--- src/rtl/alu_result_stage.sv ---
`default_nettype none
// ============================================================================
// Module  : alu_result_stage
// Brief   : Registered ALU stage feeding the byte-wide 8:1 result mux, with a
//           2-entry skid buffer (main + skid) behind a registered in_ready.
// Revision: 1.0 - initial release
// ============================================================================
module alu_result_stage #(
    parameter int WIDTH = 8
) (
    input  logic                 clk,
    input  logic                 reset,
    input  logic                 in_valid,
    output logic                 in_ready,
    input  logic [WIDTH-1:0]     op_a,
    input  logic [WIDTH-1:0]     op_b,
    input  logic [2:0]           opcode,
    output logic                 out_valid,
    input  logic                 out_ready,
    output logic [8*WIDTH-1:0]   results,
    output logic [2:0]           sel,
    output logic                 carry,
    output logic                 zero,
    output logic [15:0]          ops_done
);

    localparam int         NUM_OPS = 8;
    localparam logic [2:0] OP_ADD  = 3'd0;
    localparam logic [2:0] OP_SUB  = 3'd1;
    localparam logic [2:0] OP_AND  = 3'd2;
    localparam logic [2:0] OP_OR   = 3'd3;
    localparam logic [2:0] OP_XOR  = 3'd4;
    localparam logic [2:0] OP_NOT  = 3'd5;
    localparam logic [2:0] OP_SHL  = 3'd6;
    localparam logic [2:0] OP_SHR  = 3'd7;

    typedef struct packed {
        logic [NUM_OPS-1:0][WIDTH-1:0] results;
        logic [2:0]                    sel;
        logic                          carry;
        logic                          zero;
    } entry_t;

    // ------------------------------------------------------------------
    // Parallel datapath: every slice is computed for every accept
    // ------------------------------------------------------------------
    logic [WIDTH:0]                sum_ext;
    logic [WIDTH:0]                diff_ext;
    logic [NUM_OPS-1:0][WIDTH-1:0] slices;
    logic [NUM_OPS-1:0]            slice_carry;
    logic [NUM_OPS-1:0]            slice_zero;
    entry_t                        new_entry;

    assign sum_ext  = {1'b0, op_a} + {1'b0, op_b};
    // Subtract as A + ~B + 1 so bit WIDTH is the "no borrow" carry.
    assign diff_ext = {1'b0, op_a} + {1'b0, ~op_b} + {{WIDTH{1'b0}}, 1'b1};

    always_comb begin
        slices              = '0;
        slice_carry         = '0;
        slices[OP_ADD]      = sum_ext[WIDTH-1:0];
        slice_carry[OP_ADD] = sum_ext[WIDTH];
        slices[OP_SUB]      = diff_ext[WIDTH-1:0];
        slice_carry[OP_SUB] = diff_ext[WIDTH];
        slices[OP_AND]      = op_a & op_b;
        slices[OP_OR]       = op_a | op_b;
        slices[OP_XOR]      = op_a ^ op_b;
        slices[OP_NOT]      = ~op_a;
        slices[OP_SHL]      = {op_a[WIDTH-2:0], 1'b0};
        slice_carry[OP_SHL] = op_a[WIDTH-1];
        slices[OP_SHR]      = {1'b0, op_a[WIDTH-1:1]};
        slice_carry[OP_SHR] = op_a[0];
    end

    generate
        for (genvar k = 0; k < NUM_OPS; k++) begin : g_zero
            assign slice_zero[k] = ~|slices[k];
        end
    endgenerate

    always_comb begin
        new_entry         = '0;
        new_entry.results = slices;
        new_entry.sel     = opcode;
        new_entry.carry   = slice_carry[opcode];
        new_entry.zero    = slice_zero[opcode];
    end

    // ------------------------------------------------------------------
    // Main / skid storage
    // ------------------------------------------------------------------
    entry_t      main_q;
    entry_t      skid_q;
    logic        main_valid_q;
    logic        skid_valid_q;
    logic        in_ready_q;
    logic [15:0] ops_done_q;

    logic accept;
    logic emit;

    assign accept = in_valid && in_ready_q;
    assign emit   = main_valid_q && out_ready;

    always_ff @(posedge clk) begin
        if (reset) begin
            main_q       <= '0;
            skid_q       <= '0;
            main_valid_q <= 1'b0;
            skid_valid_q <= 1'b0;
            in_ready_q   <= 1'b1;
            ops_done_q   <= '0;
        end else begin
            if (emit) begin
                ops_done_q <= ops_done_q + 16'd1;
            end

            if (skid_valid_q) begin
                // in_ready is low here, so no accept can collide with the refill.
                if (emit) begin
                    main_q       <= skid_q;
                    skid_valid_q <= 1'b0;
                    in_ready_q   <= 1'b1;
                end
            end else if (accept) begin
                if (!main_valid_q || emit) begin
                    main_q       <= new_entry;
                    main_valid_q <= 1'b1;
                end else begin
                    skid_q       <= new_entry;
                    skid_valid_q <= 1'b1;
                    in_ready_q   <= 1'b0;
                end
            end else if (emit) begin
                main_valid_q <= 1'b0;
            end
        end
    end

    assign in_ready  = in_ready_q;
    assign out_valid = main_valid_q;
    assign results   = main_q.results;
    assign sel       = main_q.sel;
    assign carry     = main_q.carry;
    assign zero      = main_q.zero;
    assign ops_done  = ops_done_q;

endmodule
`default_nettype wire

--- config.mk ---
export PLATFORM = asap7
export DESIGN_NAME = alu_result_stage
export DESIGN_NICKNAME = d
export VERILOG_FILES = /design/src/rtl/alu_result_stage.sv
export SDC_FILE = /design/constraint.sdc
export NUM_CORES = 1
export LEC_CHECK = 0
export BUFFER_PORTS_ARGS = -buffer_cell BUFx3_ASAP7_75t_R
export CORE_ASPECT_RATIO = 2
export CORE_MARGIN = 0.75
export CORE_UTILIZATION = 50
export CORNER = TC
export DETAILED_ROUTE_END_ITERATION = 8
export GPL_ROUTABILITY_DRIVEN = 1
export PLACE_DENSITY = 0.74
export SYNTH_ARGS = -nofsm -noshare
export SYNTH_HDL_FRONTEND = slang
export SYNTH_SLANG_ARGS = --single-unit
--- constraint.sdc ---
# times in ps, capacitances in fF
create_clock -name clk -period 474 [get_ports clk]
set_clock_uncertainty 15 [all_clocks]
set_input_delay 23.7 -clock clk [delete_from_list [all_inputs] [get_ports clk]]
set_output_delay 23.7 -clock clk [all_outputs]
set_load 1 [all_outputs]
==> impl_results.md, run 1 <==
* Run status: finished clean
* GR Util All Layers at 0.108
* Area Growth Syn to Fin at 18.0%
* CP Cell Sequence: OR4x1 -> OR4x1 -> OR5x1 -> OR5x1 -> OR3x1 -> XNOR2x1 -> AND2x2
* Worst Tran Pin Value at 200 ps
* Synth Warn # at 1
* Vias at 7261
* Initial core utilization at 0.502
* Sw Ratio at 0.255
* CTS buffer count at 17
* Power density over the cells at 7600 nW/µm²
* Post-Syn Area at 103 µm²
* Psw at 236 µW
* WP data required at 537 ps
* Final hold viol count at 0
* Drt pass-1 iters at 4
* Top cell type's share of synthesized area at 0.387
* Final ANT Viol Nets at 0
* Residual DRC count at 0
* Reg power frac at 0.420
* Type of the worst min-delay path: input port to flip-flop
* First-pass GRT wire length at 3480 µm
* Slew Viols, Final at 0
* DP HPWL at 1480 µm
* Synth cell count leaders: DFFHQNx1, INVx1, OA211x2
* Die Ht at 21.8 µm
* Critical-path maximum fanout at 5
* Top FF cell, synth: DFFHQNx1
* Die width at 11.7 µm
* Comb power frac at 0.192
* Post-cts resize count at 0
* Final Util at 0.593
* GR Util M3 at 0.244
* Kind of critical path: flip-flop to flip-flop
* Final setup vio count at 0
* Most frequent cell after synthesis: DFFHQNx1
* Post-layout minimum cycle time at 394 ps
* Final Cycle Share at 0.831
* WL per Instance at 2.04 µm
* Grt M4 use at 0.0271
* WP data arrival at 457 ps
* CP endpoint kind: flip-flop
* Total grt overflow at 0
* CORE AREA at 206 µm²
* Row cnt at 75
* Syn Area/Cell at 0.130 µm²
* Asr flop ratio synth at 0
* Yosys reg bits at 137
* Ranking of synthesized cells by area: DFFHQNx1, OA211x2, AOI211x1
* Netlist cell types at 32
* # port buffers at 107
* Starting DRT DRC Count at 162
* Io pins at 110
* Largest net degree at the start of global routing at 73
* Max Cap Viol at 0
* CTS tree: done
* Post-Route WL at 2190 µm
* Clock share of power at 0.388
* Fin nets at 936
* Die ar. at 254 µm²
* Longest Clk Path Bufs at 2
* Fillers at 1103
* Seq/Total Area, Yosys at 0.387
* Leakage at 108 nW
* CP max stage cell: DFFHQNx1
* N_diodes at 0
* RSZ-0062 raised after global routing: no
* Vias in the first global route at 6904
* Clock Latency Late Sink at 86 ps
* Synth Instances at 797
* Gpl congestion at 0.550
* Max VDD drop at 3.84 mV
* H-Tree Depth at 4
* Via density at 6.77
* CTS sink count at 137
* Relative slew margins at 0.374
* Global route hottest layer: M3
* Crit start category: flip-flop
* M2 Use GR at 0.210
* Clk root buf: BUFx4
* Clk slew on worst S/H paths at 15 ps
* Final TNS setup at 0 ps
* Delay of the slowest cell on the worst path at 64 ps
* Peak Freq at 2540 MHz
* Pint at 690 µW
* Post-synth top area cell: DFFHQNx1
* Share of cells above drive strength 1 at 0.442
## final timing paths
check	start	end	slack (ps)	cells past startpoint
max reg2reg	ops_done[0]	ops_done[15]	80	7
min reg2reg	skid_q[52]	skid_q[52]	42	1
min	op_a[7]	results[62]	3	5
max	ops_done[0]	ops_done[15]	80	7
## cells in the final DEF, fill, tap and decap left out, types with 4 or more instances in the layout
cell      count
OA211x2      99
OA21x2       17
XOR2x2        4
BUFx3       114
MAJx2         8
OAI21x1       8
AND2x2       32
AOI211x1     54
AND3x1       15
XNOR2x2      19
AND4x1        5
NOR2x1       14
INVx1       120
NAND2x1      78
AOI21x1       5
OR2x2        22
DFFHQNx1    136
AO21x1       33
BUFx2        56
BUFx10       20
OR3x1        17
AO221x1       5
OR4x1         8
## metrics by stage
step	area (µm²)	setup slack (ps)	power (mW)	instances	hold slack (ps)
floorplan	103	99.2	0.527	798	24.4
global placement	113	86.8	0.570	989	42.0
detailed placement	113	81.9	0.570	989	42.3
CTS	122	82.2	0.930	1071	0.509
global route	122	72.8	0.950	1073	0.945
finish	122	80.3	0.926	1073	3.12
## per-layer routing
layer | up-vias | wire length, µm
M7 | - | 0
M6 | 0 | 0
M5 | 0 | 77
M4 | 84 | 134
M3 | 355 | 1220
M2 | 3916 | 761
M1 | 2906 | -
## final cells by class
cell class | count | area (µm²) | area share
well taps | 150 | 4.37 | 0.0359
inverters | 121 | 5.31 | 0.0436
clock buffers | 29 | 5.26 | 0.0432
flip-flops and latches | 137 | 40.0 | 0.328
repair buffers | 169 | 14.2 | 0.117
tie cells | 2 | 0.0875 | 0.000718
clock inverters | 3 | 0.219 | 0.00179
multi-input cells | 462 | 52.4 | 0.430
## power by group through the flow
stage / sequential (mW) / clock, mW / combinational (mW)
3_5_place_dp: 0.399 / 0 / 0.171
4_1_cts: 0.389 / 0.362 / 0.179
3_3_place_gp: 0.399 / 0 / 0.170
6_report: 0.389 / 0.359 / 0.178
2_1_floorplan: 0.397 / 0 / 0.130
5_1_grt: 0.390 / 0.373 / 0.187
## timing repair
action                                 CTS  global route
setup buffers                            0             0
endpoints found under the hold margin   84             2
hold buffers                            50             2
## critical path: cells and delay by family, from the launching register on
kind / cells / cell delay (ps)
flops: 1 / 64
xor+xnor: 1 / 23
simple gates: 6 / 282
## sequential cells by signal, indices dropped and copies added (netlist names)
name,count
skid_q,59
results,54
ops_done,16
sel,3
carry,1
in_ready,1
out_valid,1
skid_valid_q,1
zero,1
## kinds of logic after synthesis
family | Yosys count | share of synthesized area
buffers and inverters | 197 | 0.105
AOI/OAI and AO/OA | 231 | 0.284
and+or+nand+nor | 196 | 0.170
xor gates and xnor gates | 24 | 0.0374
other | 1 | 0.000424
DFF | 137 | 0.387
adders and majority gates | 11 | 0.0161
Note: power is estimated with default switching activity, not from simulation.
==> inputs of run 2 (changes only) <==
clock period = 390 ps   (was 474 ps; I/O delays follow)
==> impl_results.md, run 2 (synthesis gave the netlist of run 1 again) <==
* Share of cells above drive strength 1 at 0.453 (was 0.442)
* GR Util All Layers at 0.109 (was 0.108)
* Worst Tran Pin Value at 148 ps (was 200 ps)
* Largest register FFs at 59 (unchanged)
* Post-layout minimum cycle time at 370 ps (was 394 ps)
* Bufs and invs on worst path at 0 (unchanged)
* First-pass GRT wire length at 3540 µm (was 3480 µm)
* Post-cts resize count at 0 (unchanged)
* Clk root buf: BUFx4 (unchanged)
* CORE AREA at 206 µm² (unchanged)
* DP HPWL at 1540 µm (was 1480 µm)
* Io pins at 110 (unchanged)
* Final ANT Viol Nets at 0 (unchanged)
* Die width at 11.7 µm (unchanged)
* Max VDD drop at 4.44 mV (was 3.84 mV)
* WP data arrival at 435 ps (was 457 ps)
* Leakage at 111 nW (was 108 nW)
* Final hold viol count at 0 (unchanged)
* WL M2 at 739 µm (was 761 µm)
* CTS tree: done (unchanged)
* Initial core utilization at 0.502 (unchanged)
* RSZ-0062 raised after global routing: no (unchanged)
* Final Cycle Share at 0.949 (was 0.831)
* M4 Wirelength at 166 µm (was 134 µm)
* Clock Latency Late Sink at 87 ps (was 86 ps)
* CP max stage cell: OR5x1 (was DFFHQNx1)
* Type of the worst min-delay path: input port to flip-flop (unchanged)
* Fin nets at 956 (was 936)
* Longest Clk Path Bufs at 2 (unchanged)
* Starting DRT DRC Count at 144 (was 162)
* Setup slack, reg-to-reg at 20 ps (was 80 ps)
* Largest net degree at the start of global routing at 83 (was 73)
* Post-Route WL at 2240 µm (was 2190 µm)
* Most frequent cells in the layout: DFFHQNx1, BUFx3, INVx1 (was DFFHQNx1, INVx1, BUFx3)
* Most common cell after layout, fill and taps aside: DFFHQNx1 (unchanged)
* M3 WL at 1270 µm (was 1220 µm)
* Worst r2r dst: ops_done[15] (unchanged)
* # port buffers at 107 (unchanged)
* Total grt overflow at 0 (unchanged)
* Run status: finished clean (unchanged)
* CTS sink count at 137 (unchanged)
* WP data required at 455 ps (was 537 ps)
* CTS buffer count at 17 (unchanged)
* H-Tree Depth at 4 (unchanged)
* Hold path start: op_b[0] (was op_a[7])
* Area Growth Syn to Fin at 19.7% (was 18.0%)
* Critical Path Stages at 7 (unchanged)
* Worst Setup EP: ops_done[15] (unchanged)
* Via density at 6.82 (was 6.77)
* Clk slew on worst S/H paths at 15 ps (about the same)
* Drt pass-1 iters at 4 (unchanged)
* Final setup vio count at 0 (unchanged)
* Relative slew margins at 0.538 (was 0.374)
* R2R Path Start: ops_done[2] (was ops_done[0])
* Final TNS setup at 0 ps (unchanged)
* Crit start category: flip-flop (unchanged)
* Power density over the cells at 9180 nW/µm² (was 7600 nW/µm²)
* WL per Instance at 2.05 µm (was 2.04 µm)
* Delay-heaviest family, CP: simple AND/OR/NAND/NOR gates (unchanged)
* Critical-path maximum fanout at 4 (was 5)
* Post-route cell area at 124 µm² (was 122 µm²)
* Delay of the slowest cell on the worst path at 61 ps (was 64 ps)
* Fillers at 1057 (was 1103)
* Die ar. at 254 µm² (unchanged)
* Peak Freq at 2700 MHz (was 2540 MHz)
* N_diodes at 0 (unchanged)
* Slew Viols, Final at 0 (unchanged)
* Row cnt at 75 (unchanged)
* Vias in the first global route at 7049 (was 6904)
* Pwr Total at 1.13 mW (was 926 µW)
* Setup crit start: ops_done[2] (was ops_done[0])
* CP endpoint kind: flip-flop (unchanged)
* Die Ht at 21.8 µm (unchanged)
* Residual DRC count at 0 (unchanged)
* Vias at 7447 (was 7261)
* Gpl congestion at 0.561 (was 0.550)
* R2R cell count at 7 (unchanged)
* CP Cell Sequence: OR4x1 -> OR4x1 -> OR5x1 -> OR5x1 -> OR3x1 -> XNOR2x1 -> AND2x2 (unchanged)
* Max Cap Viol at 0 (unchanged)
* Kind of critical path: flip-flop to flip-flop (unchanged)
* Most flop-heavy register: skid_q (unchanged)
* Area after DPL at 114 µm² (was 113 µm²)
## run 2: cell type report
| cell class | instances | area (µm²) | share of cell area |
|---|---|---|---|
| multi-input cells | 462 | 52.4 | 0.424 |
| flip-flops and latches | 137 | 40.0 | 0.323 |
| repair buffers | 189 | 15.9 | 0.129 |
| inverters | 121 | 5.31 | 0.0429 |
| clock buffers | 24 | 4.91 | 0.0398 |
| well taps | 150 | 4.37 | 0.0354 |
| clock inverters | 7 | 0.612 | 0.00495 |
| tie cells | 2 | 0.0875 | 0.000708 |
## run 2: where the power goes
part / switching, mW / internal [mW] / leakage, nW
clock network: 0.172 / 0.270 / 8.07
logic: 0.110 / 0.111 / 72.5
registers: 0.0163 / 0.455 / 30.6
total: 0.299 / 0.836 / 111
## run 2: worst min path at each step
stage	endpoint	cells past startpoint
2_1_floorplan	out_valid	2
3_3_place_gp	out_valid	3
3_5_place_dp	skid_q[52]	1
4_1_cts	skid_q[24]	4
5_1_grt	skid_q[23]	4
6_report	results[16]	5
## run 2: metal layers
layer / part of all wire / GRT usage
M7: 0 / 0
M6: 0.00045 / 0
M5: 0.027 / 0.0316
M4: 0.074 / 0.0307
M3: 0.57 / 0.251
M2: 0.33 / 0.213
## run 2: metrics by stage
step                 util  setup slack [ps]  instances  hold slack, ps
floorplan               -              15.2        798            20.2
global placement    0.552              22.4        999            41.8
detailed placement  0.552              18.9        999            41.6
CTS                 0.601              18.3       1090           0.727
global route        0.601              9.56       1092           0.301
finish              0.601              19.8       1092            4.40
## run 2: worst reg2reg max path, stage delays in order (launching register included)
cell and delay, ps:
DFFHQNx1 60, OR4x1 46, OR4x1 47, OR5x1 52
OR5x1 61, OR3x1 41, XNOR2x1 23, AND2x2 20
## run 2: timing repair
item,CTS,global route
hold buffers,60,2
setup buffers,0,0
endpoints found under the hold margin,105,6
